### src/rtl/fsm_cmd_arbiter_if.sv
// Bundle of the requester-side and FSM-side signals of the command arbiter.
// The master modport is the environment (requesters plus the shared FSM).
// The slave modport is the arbiter itself.
interface fsm_cmd_arbiter_if #(
  parameter int NUM_REQ = 4,
  parameter int CMD_W   = 3
) ();
  logic [NUM_REQ-1:0]       req;
  logic [NUM_REQ*CMD_W-1:0] cmd;
  logic [1:0]               fsm_state;
  logic [NUM_REQ-1:0]       gnt;
  logic [CMD_W-1:0]         fsm_cmd;
  logic                     fsm_cmd_vld;
  logic                     done;
  logic                     err;
  logic                     busy;

  modport master (
    output req, cmd, fsm_state,
    input  gnt, fsm_cmd, fsm_cmd_vld, done, err, busy
  );

  modport slave (
    input  req, cmd, fsm_state,
    output gnt, fsm_cmd, fsm_cmd_vld, done, err, busy
  );
endinterface

### src/rtl/fsm_cmd_arbiter.sv
// Round-robin arbiter that shares one mode FSM's command input among NUM_REQ
// requesters. The winner's command is driven for HOLD_CYCLES cycles, after which
// the FSM state is watched until it equals the command (done) or TIMEOUT WAIT
// cycles elapse (err). Commands above 3 cannot be represented by the 2-bit FSM
// state and are rejected straight away with err.
module fsm_cmd_arbiter #(
  parameter int NUM_REQ     = 4,
  parameter int CMD_W       = 3,
  parameter int HOLD_CYCLES = 2,
  parameter int TIMEOUT     = 15
) (
  input  logic            clk,
  input  logic            rst_n,
  fsm_cmd_arbiter_if.slave bus
);
  localparam int IDX_W  = (NUM_REQ > 1) ? $clog2(NUM_REQ) : 1;
  localparam int SUM_W  = IDX_W + 1;
  localparam int WCNT_W = $clog2(TIMEOUT + 1);
  localparam int HCNT_W = $clog2(HOLD_CYCLES + 1);

  typedef enum logic [1:0] {
    S_IDLE    = 2'b00,
    S_ISSUE   = 2'b01,
    S_WAIT    = 2'b10,
    S_RELEASE = 2'b11
  } state_t;

  state_t              r_state,  w_state_next;
  logic [IDX_W-1:0]    r_ptr,    w_ptr_next;
  logic [IDX_W-1:0]    r_win,    w_win_next;
  logic [CMD_W-1:0]    r_cmd_q,  w_cmd_q_next;
  logic [NUM_REQ-1:0]  r_gnt,    w_gnt_next;
  logic [HCNT_W-1:0]   r_hcnt,   w_hcnt_next;
  logic [WCNT_W-1:0]   r_wcnt,   w_wcnt_next;
  logic                r_ok,     w_ok_next;

  logic [CMD_W-1:0]    w_cmd_arr [NUM_REQ];
  logic                w_found;
  logic [IDX_W-1:0]    w_win_idx;
  logic [SUM_W-1:0]    w_sum;
  logic [IDX_W-1:0]    w_idx;

  // Split the flat command bus into one slice per requester.
  generate
    for (genvar gi = 0; gi < NUM_REQ; gi++) begin : g_cmd_slice
      assign w_cmd_arr[gi] = bus.cmd[gi*CMD_W +: CMD_W];
    end
  endgenerate

  // Round-robin search: first asserted request at or above the pointer, wrapping.
  always_comb begin
    w_found   = 1'b0;
    w_win_idx = '0;
    w_sum     = '0;
    w_idx     = '0;
    for (int off = 0; off < NUM_REQ; off++) begin
      w_sum = {1'b0, r_ptr} + SUM_W'(off);
      if (w_sum >= SUM_W'(NUM_REQ)) begin
        w_sum = w_sum - SUM_W'(NUM_REQ);
      end
      w_idx = w_sum[IDX_W-1:0];
      if (!w_found && bus.req[w_idx]) begin
        w_found   = 1'b1;
        w_win_idx = w_idx;
      end
    end
  end

  // Controller state and datapath registers.
  always_ff @(posedge clk or negedge rst_n) begin
    if (!rst_n) begin
      r_state <= S_IDLE;
      r_ptr   <= '0;
      r_win   <= '0;
      r_cmd_q <= '0;
      r_gnt   <= '0;
      r_hcnt  <= '0;
      r_wcnt  <= '0;
      r_ok    <= 1'b0;
    end else begin
      r_state <= w_state_next;
      r_ptr   <= w_ptr_next;
      r_win   <= w_win_next;
      r_cmd_q <= w_cmd_q_next;
      r_gnt   <= w_gnt_next;
      r_hcnt  <= w_hcnt_next;
      r_wcnt  <= w_wcnt_next;
      r_ok    <= w_ok_next;
    end
  end

  // Next-state logic: grant, hold the command, wait for the FSM, release.
  always_comb begin
    w_state_next = r_state;
    w_ptr_next   = r_ptr;
    w_win_next   = r_win;
    w_cmd_q_next = r_cmd_q;
    w_gnt_next   = r_gnt;
    w_hcnt_next  = r_hcnt;
    w_wcnt_next  = r_wcnt;
    w_ok_next    = r_ok;
    case (r_state)
      S_IDLE: begin
        if (w_found) begin
          w_win_next   = w_win_idx;
          w_cmd_q_next = w_cmd_arr[w_win_idx];
          w_gnt_next   = NUM_REQ'(1) << w_win_idx;
          w_hcnt_next  = '0;
          w_wcnt_next  = '0;
          w_ok_next    = 1'b0;
          // The FSM state is only 2 bits wide, so larger commands can never match.
          if (w_cmd_arr[w_win_idx] > CMD_W'(3)) begin
            w_state_next = S_RELEASE;
          end else begin
            w_state_next = S_ISSUE;
          end
        end
      end
      S_ISSUE: begin
        if (r_hcnt == HCNT_W'(HOLD_CYCLES - 1)) begin
          w_hcnt_next  = '0;
          w_state_next = S_WAIT;
        end else begin
          w_hcnt_next = r_hcnt + HCNT_W'(1);
        end
      end
      S_WAIT: begin
        // A match on the last allowed cycle takes priority over the timeout.
        if (bus.fsm_state == r_cmd_q[1:0]) begin
          w_ok_next    = 1'b1;
          w_state_next = S_RELEASE;
        end else begin
          if (r_wcnt == WCNT_W'(TIMEOUT - 1)) begin
            w_state_next = S_RELEASE;
          end
          if (r_wcnt != WCNT_W'(TIMEOUT)) begin
            w_wcnt_next = r_wcnt + WCNT_W'(1);
          end
        end
      end
      S_RELEASE: begin
        w_state_next = S_IDLE;
        w_gnt_next   = '0;
        w_ptr_next   = (r_win == IDX_W'(NUM_REQ - 1)) ? '0 : r_win + IDX_W'(1);
      end
      default: begin
        w_state_next = S_IDLE;
      end
    endcase
  end

  assign bus.gnt         = r_gnt;
  assign bus.busy        = (r_state != S_IDLE);
  assign bus.fsm_cmd_vld = (r_state == S_ISSUE);
  assign bus.fsm_cmd     = (r_state == S_ISSUE) ? r_cmd_q : '0;
  assign bus.done        = (r_state == S_RELEASE) &&  r_ok;
  assign bus.err         = (r_state == S_RELEASE) && !r_ok;
endmodule

### src/flat_wrapper.sv
// flat-port wrapper written by rule: the top's interface ports become plain ports
module fsm_cmd_arbiter_flat 
#(
  parameter int NUM_REQ     = 4,
  parameter int CMD_W       = 3,
  parameter int HOLD_CYCLES = 2,
  parameter int TIMEOUT     = 15
)
  (clk, rst_n, bus_req, bus_cmd, bus_fsm_state, bus_gnt, bus_fsm_cmd, bus_fsm_cmd_vld, bus_done, bus_err, bus_busy);
  fsm_cmd_arbiter_if #(.NUM_REQ(NUM_REQ), .CMD_W(CMD_W)) bus_i ();
  input  logic clk;
  input  logic rst_n;
  input wire logic [$bits(bus_i.req)-1:0] bus_req;
  input wire logic [$bits(bus_i.cmd)-1:0] bus_cmd;
  input wire logic [$bits(bus_i.fsm_state)-1:0] bus_fsm_state;
  output wire logic [$bits(bus_i.gnt)-1:0] bus_gnt;
  output wire logic [$bits(bus_i.fsm_cmd)-1:0] bus_fsm_cmd;
  output wire logic [$bits(bus_i.fsm_cmd_vld)-1:0] bus_fsm_cmd_vld;
  output wire logic [$bits(bus_i.done)-1:0] bus_done;
  output wire logic [$bits(bus_i.err)-1:0] bus_err;
  output wire logic [$bits(bus_i.busy)-1:0] bus_busy;
  assign bus_i.req = bus_req;
  assign bus_i.cmd = bus_cmd;
  assign bus_i.fsm_state = bus_fsm_state;
  assign bus_gnt = bus_i.gnt;
  assign bus_fsm_cmd = bus_i.fsm_cmd;
  assign bus_fsm_cmd_vld = bus_i.fsm_cmd_vld;
  assign bus_done = bus_i.done;
  assign bus_err = bus_i.err;
  assign bus_busy = bus_i.busy;
  fsm_cmd_arbiter #(.NUM_REQ(NUM_REQ), .CMD_W(CMD_W), .HOLD_CYCLES(HOLD_CYCLES), .TIMEOUT(TIMEOUT)) u_core (.clk(clk), .rst_n(rst_n), .bus(bus_i));
endmodule
### config.mk
export PLATFORM = asap7
export DESIGN_NAME = fsm_cmd_arbiter_flat
export DESIGN_NICKNAME = d
export VERILOG_FILES = /design/src/rtl/fsm_cmd_arbiter_if.sv /design/src/rtl/fsm_cmd_arbiter.sv /design/src/flat_wrapper.sv
export SDC_FILE = /design/constraint.sdc
export NUM_CORES = 1
export LEC_CHECK = 0
export BUFFER_PORTS_ARGS = -buffer_cell BUFx2_ASAP7_75t_R
export CAP_MARGIN = 10
export CELL_PAD_IN_SITES_DETAIL_PLACEMENT = 1
export CELL_PAD_IN_SITES_GLOBAL_PLACEMENT = 1
export CORE_MARGIN = 1
export CORE_UTILIZATION = 44
export CORNER = BC
export CTS_BUF_LIST = BUFx8_ASAP7_75t_R
export DETAILED_ROUTE_END_ITERATION = 8
export PLACE_DENSITY_LB_ADDON = 0.2
export REMOVE_ABC_BUFFERS = 1
export SYNTH_ARGS = -nofsm -noshare
export SYNTH_HDL_FRONTEND = slang
export SYNTH_SLANG_ARGS = --single-unit
### constraint.sdc
# times in ps, capacitances in fF
create_clock -name clk -period 250 [get_ports clk]
set_input_delay 50 -clock clk [delete_from_list [all_inputs] [get_ports clk]]
set_output_delay 50 -clock clk [all_outputs]
set_load 0.5 [all_outputs]
* Word-level counts from Yosys, hierarchy flattened
Index checks and enable logic that the tools add are counted.
Operators by class: eq/ne operators 14, order comparisons 10, bitwise gates (word level) 1, shift-type cells 1, multiplexer cells 43, reductions and logical operators 20, $add $sub $neg 10
Operators by type and width (number):
- $mux 2 | 16
- $mux 4 | 4
- $pmux 4 s2 | 2
- $ge 3x3->1 const B | 4
- $lt 2x3->1 const B | 4
- $mux 1 | 10
- $mux 3 | 3
- $bmux 1 s2 | 4
- $ne 2x1->1 const B | 4
- $pmux 2 s4 | 1
- $reduce_bool 2->1 | 4
- $sub 2x1->2 const B | 4
- $add 2x2->3 const B | 2
- $bmux 3 s2 | 1
- $eq 2x2->1 const B | 3
- $reduce_and 2->1 | 3
- $reduce_and 3->1 | 2
- $logic_and 1x1->1 | 5
- $add 2x1->2 const B | 2
- $add 4x1->4 const B | 1
- $eq 2x1->1 const B | 2
- $eq 4x4->1 const B | 1
- $logic_not 1->1 | 4
- $ne 4x4->1 const B | 1
- other kinds (12) | 12
Word-level totals: output and inout port bits 11, bits of input ports 20, flip-flop bits (word level) 20, logic and storage cells 107

* Depth between registers and ports, before layout
Gate-level depths: netlist of the first run.
word-level depth 22, mapped depth 7, gate-level depth less buffers 6

* Worst setup path after synthesis of the first run
No wires, ideal clock.
path type reg2reg, from reg u_core.r_ptr[1], to reg u_core.r_cmd_q[0], stages on the path, launching flop included 8, setup time 15.4 ps, buffers on the path 1, path slack 67.8 ps, clock period less this slack 182.2 ps, arrival 166.8 ps, required time 234.6 ps, cell sequence DFFASRHQNx1 > INVx1 > AND2x2 > AO221x1 > BUFx3 > NAND2x1 > OA211x2 > AOI211x1
Between the ends: word-level cells in the longest chain between the ends 18, elaborated cells on any way between the ends 42, classes of those cells 7 x add/sub; 4 x order compare; 23 x mux; 1 x bitwise; 7 x reduce/logical
Ends and longest elaborated chain:
- from (decl) | RTL line fsm_cmd_arbiter.sv:29 | logic [IDX_W-1:0] r_ptr, w_ptr_next;
- from (signal assigned) | RTL line fsm_cmd_arbiter.sv:82 | r_ptr <= w_ptr_next;
- branches (longest 18 deep; another with $add 2x1->3)
- to (signal assigned) | RTL line fsm_cmd_arbiter.sv:84 | r_cmd_q <= w_cmd_q_next;
- to (decl) | RTL line fsm_cmd_arbiter.sv:31 | logic [CMD_W-1:0] r_cmd_q, w_cmd_q_next;
Several ways; the timed one is not identified. The select of a mux whose other input is x is not followed. A chain may end at the register's enable or synchronous reset.

* Final worst setup path of the first run
from reg u_core.r_state[0], to out bus_fsm_cmd[0]
Between the ends: word-level cells in the longest chain between the ends 2
Ends and longest elaborated chain:
- from (decl) | RTL line fsm_cmd_arbiter.sv:28 | state_t r_state, w_state_next;
- from (signal assigned) | RTL line fsm_cmd_arbiter.sv:81 | r_state <= w_state_next;
- $eq 2x1->1 | RTL line fsm_cmd_arbiter.sv:155 | assign bus.fsm_cmd = (r_state == S_ISSUE) ? r_cmd_q : '0;
- $mux 3 | RTL line fsm_cmd_arbiter.sv:155
- to (decl) | RTL line flat_wrapper.sv:17 | output wire logic [$bits(bus_i.fsm_cmd)-1:0] bus_fsm_cmd;
Every way passes these cells.

==> results of run 1 <==
area by class of cell:
| cell class | count | share of cell area, % |
|---|---|---|
| clock buffers | 4 | 2.99 |
| inverters | 25 | 4.67 |
| multi-input cells | 88 | 40.7 |
| flip-flops and latches | 20 | 32.4 |
| well taps | 46 | 5.73 |
| tie cells | 20 | 3.74 |
| repair buffers | 31 | 9.72 |
placed cells by master, fill, tap and decap left out:
| master | n |
|---|---|
| BUFx2 | 30 |
| INVx1 | 25 |
| DFFASRHQNx1 | 20 |
| TIEHIx1 | 20 |
| AND2x2 | 9 |
| NOR2x1 | 8 |
| NAND2x1 | 7 |
| OR4x1 | 7 |
| AO21x1 | 7 |
| OA211x2 | 6 |
| AO32x1 | 6 |
| AOI21x1 | 5 |
| OR2x2 | 4 |
| AND3x1 | 4 |
| OR3x1 | 4 |
| BUFx8 | 4 |
| OA21x2 | 3 |
| XNOR2x2 | 2 |
| AND3x2 | 2 |
| XOR2x2 | 2 |
| OAI21x1 | 2 |
| AOI211x1 | 2 |
| AND4x1 | 2 |
| AO31x2 | 2 |
| NOR3x1 | 1 |
| AO221x1 | 1 |
| AOI221x1 | 1 |
| NAND3x1 | 1 |
| BUFx3 | 1 |
metrics by stage:
stage / setup WS, ps / utilization, %
2_1_floorplan: 54.1 / -
3_3_place_gp: 35.9 / 56.4
3_5_place_dp: 31.0 / 56.4
4_1_cts: 18.7 / 58.2
5_1_grt: 11.4 / 58.2
6_report: 20.3 / 58.2
power by group through the flow:
stage	combinational (mW)	sequential (mW)	clock, mW
3_5_place_dp	0.382	0.245	0
4_1_cts	0.383	0.242	0.113
2_1_floorplan	0.303	0.236	0
5_1_grt	0.401	0.247	0.116
6_report	0.379	0.242	0.112
3_3_place_gp	0.376	0.242	0
worst max-delay path, delay by kind of cell, from the launching register on:
kind	cells	cell delay, ps
flip-flops	1	55
buffers and inverters	2	41
AND/OR/NAND/NOR	2	48
flip-flops by register name, summed over array words and instances (netlist names):
register,flops
u_core.r_win,2
u_core.r_state,2
u_core.r_hcnt,2
u_core.r_wcnt,4
u_core.bus.gnt,4
u_core.r_ok,1
u_core.r_cmd_q,3
u_core.r_ptr,2
logic make-up after synthesis:
kind of cell	Yosys count	share of synthesized area, %
other cells	1	0.234
buf+inv	29	8.12
compound gates	35	23.0
xor+xnor	4	3.43
simple gates	49	24.6
flops	20	40.6
synthesized netlist by cell type (2+ instances only):
| cell | count | area (sq um) |
|---|---|---|
| AND2x2 | 9 | 0.787 |
| AO32x1 | 6 | 0.700 |
| DFFASRHQNx1 | 20 | 7.58 |
| AND3x2 | 2 | 0.204 |
| AOI21x1 | 5 | 0.583 |
| OA211x2 | 6 | 0.700 |
| AOI211x1 | 2 | 0.350 |
| NAND2x1 | 7 | 0.612 |
| OR4x1 | 7 | 0.714 |
| AND4x1 | 2 | 0.204 |
| INVx1 | 25 | 1.09 |
| OAI21x1 | 2 | 0.233 |
| XOR2x2 | 2 | 0.321 |
| NOR2x1 | 8 | 0.700 |
| XNOR2x2 | 2 | 0.321 |
| OR3x1 | 4 | 0.350 |
| OR2x2 | 4 | 0.350 |
| AO21x1 | 7 | 0.612 |
| OA21x2 | 3 | 0.306 |
| AND3x1 | 4 | 0.350 |
| AO31x2 | 2 | 0.467 |
metal layers:
layer  share of wire [%]  routed length [um]  global-route usage (%)  vias up
M3                    48                 183                    14.2       67
M6                     0                   0                       0        0
M1                     -                   -                       -      554
M5                   2.9                  11                    1.56        0
M7                     0                   0                       0        -
M2                    38                 146                    16.1      753
M4                    11                  43                    3.57       12
path summary, 6_finish.rpt:
kind                                         from                end  slack (ps)  depth (start not counted)
worst max-delay path            u_core.r_state[0]     bus_fsm_cmd[0]          20                          4
worst min-delay path                        rst_n   u_core.r_wcnt[2]          22                          1
worst max register to register    u_core.r_ptr[1]  u_core.r_cmd_q[2]          41                          6
worst min register to register  u_core.r_cmd_q[2]  u_core.r_cmd_q[2]          42                          1
max in group asynchronous                   rst_n    u_core.r_ptr[1]         211                          1
min in group clk                u_core.r_cmd_q[2]  u_core.r_cmd_q[2]          42                          1
==> impl_metrics.toml, run 1 <==
[outcome]
status = "finished clean"

[place]
gp_congestion = 0.502
port_buffers = 30
place_hpwl_um = 313
placed_area_sq_um = 22.7
placed_cells = 230

[route]
post_drt_wl_per_cell_um = 1.65
wl_um = 385
vias = 1386
drt-vias-per-instance = 5.92
drt_pass1_iterations = 2
first_iter_violations = 18
ant_nets = 0
drc = 0

[floorplanning]
die_y_um = 8.52
initial_core_util_pct = 46.4
num_rows = 23
io_pins = 31
core_sq_um = 40.2
dieArea_sq_um = 72.5
die_x_um = 8.52

[grt]
grt_pass1_wl_um = 650
grt_pass1_vias = 1415
gr-total-overflow = 0
track_usage_pct = 7.25
grt_start_max_net_pins = 21

[layout]
fin_area_sq_um = 23.4
multi_input_area_sq_um = 9.54
drive_above_1_share_pct = 34.6
layout.area.seq_sq_um = 7.58
finalNonFillerCells = 234
synthToLayoutAreaGrowth_pct = 25.3
num_antenna_cells = 0
fillers = 313
finalNetCount = 209

[sta]
whs_ps = 22.2
fmax_ghz = 4.35
setup_viol = 0
skew_ps = 1.51
tns_ps = 0
fin_crit_ps = 230
tightest_slew_ps = 69.0
finalHoldViolCount = 0
period_share_pct = 91.9
maxSlewHeadroom_pct = 78.4
rsz0062_at_grt = "false"
slew_violations = 0

[min_path]
hold_path.class = "in -> async"

[cts]
clk_latency_ps = 34
h-tree-depth = 1
clk_pin_slew_worst_paths_ps = 12
tritoncts = "done"
clkSinkCount = 20
numCtsBuffers = 3
root_buffer = "BUFx8"
clk_path_buf_depth = 2
cts_setup_buffers = 0
hold_buffers = 0
post_cts_resized = 0

[synthesis]
seq_area_frac_synth_pct = 40.6
ys_async_sr_fraction_pct = 100
netlist_instances = 138
synth_area_sq_um = 18.7
ys_ff_latch = 20
ys_types = 30
yosysWarnings = 1
ys.flop_type = "DFFASRHQNx1"
syn_area_per_cell_sq_um = 0.135

[setup_path]
crit_fanout = 7
path_class = "reg -> out"
end_kind = "output pin"
cpPeakStageDelay_ps = 55
cp-start-kind = "flop"
crit_arrival_ps = 180
required_ps = 200
path_cells = "INVx1 -> NAND2x1 -> NOR2x1 -> BUFx2"
cp_slowest_cell = "DFFASRHQNx1"

[pwr]
p_leak_nw = 11.5
finalPower_uw = 733
power_density_nw_per_um2 = 31300
pwr-share-seq_pct = 33.0
swShare_pct = 38.8
max-vdd-ir-drop_v = 0.00783
intPower_uw = 449
power_frac_comb_pct = 51.7
clkPwrFrac_pct = 15.2
switchingPower_uw = 285

[job]
drv_cap = 0
Power figures use the tool's default switching activity.
==> inputs of run 2 (changes only) <==
--- a/config.mk
+++ b/config.mk
@@ -10,7 +10,7 @@
 export CELL_PAD_IN_SITES_DETAIL_PLACEMENT = 1
 export CELL_PAD_IN_SITES_GLOBAL_PLACEMENT = 1
 export CORE_MARGIN = 1
-export CORE_UTILIZATION = 44
+export CORE_UTILIZATION = 48
 export CORNER = BC
 export CTS_BUF_LIST = BUFx8_ASAP7_75t_R
 export DETAILED_ROUTE_END_ITERATION = 8
==> constraint.sdc (replaced) <==
# times in ps, capacitances in fF
create_clock -name clk -period 297 [get_ports clk]
set_input_delay 59.4 -clock clk [delete_from_list [all_inputs] [get_ports clk]]
set_output_delay 59.4 -clock clk [all_outputs]
set_load 0.5 [all_outputs]
==> run 2 against run 1 <==
Effect of this change:
- worst setup slack better by 36 ps
- critical path type unchanged
- design area is 1.1% lower
- final cell count is 1.3% lower
- die area is 6.4% lower
- wire length is 3.6% higher
- clock skew is 0.27 ps lower
- via count is 3.3% higher
- critical path depth stayed put
==> impl_metrics.toml, run 2 (synthesized netlist as in run 1, its figures left out) <==
[cts]
hold_buffers = 0
h-tree-depth = 1
clkSinkCount = 20
cts_setup_buffers = 0
tritoncts = "done"
post_cts_resized = 0
numCtsBuffers = 3
clk_path_buf_depth = 2
clk_latency_ps = 34
clk_pin_slew_worst_paths_ps = 12
root_buffer = "BUFx8"

[setup_path]
cp_slowest_cell = "DFFASRHQNx1"
crit_fanout = 7
cp-start-kind = "flop"
required_ps = 238
r2r-start = "u_core.r_ptr[1]"
r2r_cells = 6
end_kind = "output pin"
path_cells = "INVx1 -> NAND2x1 -> NOR2x1 -> BUFx2"
regToRegSetupSlack_ps = 88
path_class = "reg -> out"
crit_arrival_ps = 182
reg2reg_to = "u_core.r_cmd_q[2]"
cpPeakStageDelay_ps = 56
startpoint = "u_core.r_state[0]"
crit_end = "bus_fsm_cmd[0]"

[pwr]
max-vdd-ir-drop_v = 0.00695
pwr-share-seq_pct = 33.8
power_density_nw_per_um2 = 26100
intPower_uw = 361
p_leak_nw = 11.3
switchingPower_uw = 244
clkPwrFrac_pct = 13.6
swShare_pct = 40.3
power_frac_comb_pct = 52.6

[route]
drt_pass1_iterations = 3
ant_nets = 0
wl_um = 399
vias = 1432
wl_m2_um = 134
dr_wl_m4_um = 32
wl_m3_um = 212
drt-vias-per-instance = 6.20
highest_layer = "M5"
drc = 0
post_drt_wl_per_cell_um = 1.73
first_iter_violations = 54

[min_path]
hold_path.class = "in -> async"

[floorplanning]
initial_core_util_pct = 50.6
io_pins = 31
core_sq_um = 36.9
die_y_um = 8.24
die_x_um = 8.24
dieArea_sq_um = 67.8
num_rows = 22

[grt]
grt_pass1_vias = 1495
gr-total-overflow = 0
track_usage_pct = 7.81
grt_start_max_net_pins = 21
grt_pass1_wl_um = 680

[place]
placed_area_sq_um = 22.6
port_buffers = 30
gp_congestion = 0.519
place_hpwl_um = 324

[layout]
synthToLayoutAreaGrowth_pct = 24.0
fin_area_sq_um = 23.2
layout_commonest_cell = "BUFx2"
drive_above_1_share_pct = 34.2
most-common-layout-cells = "BUFx2 (30), INVx1 (25), DFFASRHQNx1 (20), TIEHIx1 (20), AND2x2 (9)"
num_antenna_cells = 0
utilization_pct = 62.8
finalNetCount = 208

[sta]
rsz0062_at_grt = "false"
fin_crit_ps = 241
setup_viol = 0
tns_ps = 0
tightest_slew_ps = 68.5
maxSlewHeadroom_pct = 78.6
fmax_ghz = 4.15
period_share_pct = 81.1
skew_ps = 1.25
finalHoldViolCount = 0
slew_violations = 0

[job]
drv_cap = 0

[outcome]
status = "finished clean"
==> run 2: final cells by class <==
cell class              instances  area, sq um
fillers                       300         13.7
multi-input cells              88         9.54
flip-flops and latches         20         7.58
repair buffers                 30         2.19
well taps                      44         1.28
inverters                      25         1.09
tie cells                      20        0.875
clock buffers                   3        0.525
clock inverters                 1       0.0729
==> run 2: critical path, delay by kind of cell, from the launching register on <==
kind	cells	cell delay (ps)
and+or+nand+nor	2	47
buffers and inverters	2	43
DFF	1	56
==> run 2: per-layer routing <==
metal / up-vias / GRT usage [%]
M4: 23 / 2.70
M5: 0 / 2.77
M6: 0 / 0
M1: 552 / -
M2: 788 / 15.6
M3: 69 / 16.9
M7: - / 0
==> run 2: worst min path at each step <==
stage,to,slack [ps],cells past startpoint
floorplan,u_core.r_cmd_q[2],40,1
global placement,u_core.r_cmd_q[2],42,1
detailed placement,u_core.r_cmd_q[2],42,1
CTS,u_core.r_wcnt[3],34,1
global route,u_core.r_wcnt[0],34,1
finish,u_core.r_wcnt[3],31,1
==> run 2: power groups by stage <==
stage,logic [mW],clock network (mW),registers (mW)
3_5_place_dp,0.319,0,0.206
4_1_cts,0.320,0.0833,0.204
5_1_grt,0.333,0.0860,0.208
3_3_place_gp,0.311,0,0.205
2_1_floorplan,0.255,0,0.199
6_report,0.318,0.0825,0.204
==> run 2: stage by stage <==
stage,total power [mW],hold WS [ps],setup slack (ps),std cells
detailed placement,0.525,41.6,67.9,227
global placement,0.516,41.8,71.3,227
floorplan,0.454,39.6,98.7,153
global route,0.627,34.1,51.5,231
CTS,0.607,33.7,56.9,231
finish,0.605,31.5,56.0,231
==> inputs of run 3 (changes only) <==
--- a/config.mk
+++ b/config.mk
@@ -10,7 +10,7 @@
 export CELL_PAD_IN_SITES_DETAIL_PLACEMENT = 1
 export CELL_PAD_IN_SITES_GLOBAL_PLACEMENT = 1
 export CORE_MARGIN = 1
-export CORE_UTILIZATION = 48
+export CORE_UTILIZATION = 44
 export CORNER = BC
 export CTS_BUF_LIST = BUFx8_ASAP7_75t_R
 export DETAILED_ROUTE_END_ITERATION = 8
==> constraint.sdc (replaced) <==
# times in ps, capacitances in fF
create_clock -name clk -period 230 [get_ports clk]
set_input_delay 46 -clock clk [delete_from_list [all_inputs] [get_ports clk]]
set_output_delay 46 -clock clk [all_outputs]
set_load 0.5 [all_outputs]
==> run 3 against run 2 <==
Effect of this change:
- sequential share of layout area decreased by 0.67 points
- die area increased by 6.9%
- clock skew increased by 0.76 ps
- total power increased by 34%
- first-iteration DRC count decreased by 20%
- worst hold slack got worse by 13 ps
- largest cell class unchanged
- largest power group unchanged
- highest routed layer unchanged
==> impl_metrics.toml, run 3 (synthesized netlist as in run 1, its figures left out) <==
[cts]
clkSinkCount = 20
clk_latency_ps = 34
clk_pin_slew_worst_paths_ps = 12
numCtsBuffers = 3
clk_path_buf_depth = 2
tritoncts = "done"
root_buffer = "BUFx8"
h-tree-depth = 1

[route]
vias = 1444
drc = 0
post_drt_wl_per_cell_um = 1.64
drt_pass1_iterations = 2
first_iter_violations = 43
wl_um = 388
ant_nets = 0
drt-vias-per-instance = 6.12

[pwr]
power_frac_comb_pct = 53.6
finalPower_uw = 810
clkPwrFrac_pct = 14.9
swShare_pct = 38.9
max-vdd-ir-drop_v = 0.00816
intPower_uw = 495
pwr-share-seq_pct = 31.5
power_density_nw_per_um2 = 34300
switchingPower_uw = 315
p_leak_nw = 11.7

[layout]
num_antenna_cells = 0
finalNonFillerCells = 236
drive_above_1_share_pct = 35.8
layout_commonest_cell = "BUFx2"
finalNetCount = 211
fillers = 314
multi_input_area_sq_um = 9.59
most-common-layout-cells = "BUFx2 (30), INVx1 (25), DFFASRHQNx1 (20), TIEHIx1 (20), AND2x2 (9)"
layout.area.seq_sq_um = 7.58
synthToLayoutAreaGrowth_pct = 26.5

[place]
gp_congestion = 0.490
port_buffers = 30
placed_cells = 232
place_hpwl_um = 319

[sta]
skew_ps = 2.01
setup_viol = 0
finalHoldViolCount = 0
slew_violations = 0
rsz0062_at_grt = "false"
maxSlewHeadroom_pct = 77.9
fmax_ghz = 4.57
period_share_pct = 95.2
tightest_slew_ps = 70.6
fin_crit_ps = 219
tns_ps = 0

[outcome]
status = "finished clean"

[setup_path]
crit_fanout = 7
crit_arrival_ps = 173
cp_top_family = "flip-flops"
path_class = "reg -> out"
required_ps = 184
end_kind = "output pin"
critPathBufInv = 2
path_cells = "INVx1 -> NAND2x2 -> NOR2x1 -> BUFx2"
cpPeakStageDelay_ps = 56
cp-start-kind = "flop"
cp_slowest_cell = "DFFASRHQNx1"

[grt]
top_usage_layer = "M2"
m4_usage_pct = 3.10
grt_pass1_vias = 1452
gr-total-overflow = 0
track_usage_pct = 7.22
grt_util_m3_pct = 14.6
m2_usage_pct = 15.6
grt_start_max_net_pins = 21
grt_pass1_wl_um = 656

[floorplanning]
die_x_um = 8.52
initial_core_util_pct = 46.4
die_y_um = 8.52
core_sq_um = 40.2
io_pins = 31
num_rows = 23
dieArea_sq_um = 72.5

[min_path]
hold_path.class = "in -> async"

[job]
drv_cap = 0
-- run 3: cell types whose count changed in the layout (fill, tap and decap cells not counted) --
| cell | previous run | this run |
|---|---|---|
| BUFx3 | 0 | 3 |
| BUFx8 | 3 | 4 |
| INVx3 | 1 | 0 |
| NAND2x1 | 7 | 6 |
| NAND2x2 | 0 | 1 |
-- run 3: worst paths after layout --
path / from / end / slack, ps / cells after the start
max: u_core.r_state[0] / bus_fsm_cmd[0] / 11 / 4
min: rst_n / u_core.r_wcnt[2] / 19 / 1
max reg2reg: u_core.r_ptr[1] / u_core.r_cmd_q[0] / 31 / 7
min reg2reg: u_core.r_cmd_q[2] / u_core.r_cmd_q[2] / 42 / 1
max in group asynchronous: rst_n / u_core.r_ptr[0] / 194 / 1
min in group clk: bus_cmd[3] / u_core.r_cmd_q[0] / 39 / 4
-- run 3: power by group through the flow --
stage / clock (mW) / combinational [mW] / sequential [mW]
2_1_floorplan: 0 / 0.330 / 0.256
4_1_cts: 0.122 / 0.434 / 0.255
3_3_place_gp: 0 / 0.425 / 0.256
5_1_grt: 0.125 / 0.457 / 0.258
3_5_place_dp: 0 / 0.432 / 0.258
6_report: 0.121 / 0.434 / 0.255
-- run 3: area by class of cell --
class                      count  area share [%]
sequential                    20            32.1
multi-input combinational     88            40.6
tie                           20            3.70
inverter                      25            4.63
clock buffer                   4            2.96
tap                           46            5.68
timing repair buffer          33            10.4
-- run 3: timing repair --
item,4_1_cts,5_1_grt
endpoints found under the setup margin,0,4
gates resized for setup,0,1
hold buffers,0,0
setup buffers,0,0
-- run 3: through the flow --
| step | hold WS [ps] | utilization [%] | area, sq um | setup slack (ps) |
|---|---|---|---|---|
| finish | 18.6 | 58.7 | 23.6 | 11.1 |
| CTS | 20.9 | 58.6 | 23.6 | 2.82 |
| global placement | 40.8 | 56.8 | 22.9 | 30.5 |
| global route | 20.6 | 58.7 | 23.6 | 5.09 |
| detailed placement | 41.2 | 56.8 | 22.9 | 27.6 |
| floorplan | 29.1 | - | 19.1 | 34.1 |
-- run 3: routing by layer --
metal	vias to the layer above	wire, um
M7	-	0
M6	0	0
M5	0	12
M4	12	42
M3	81	183
M2	793	151
M1	558	-
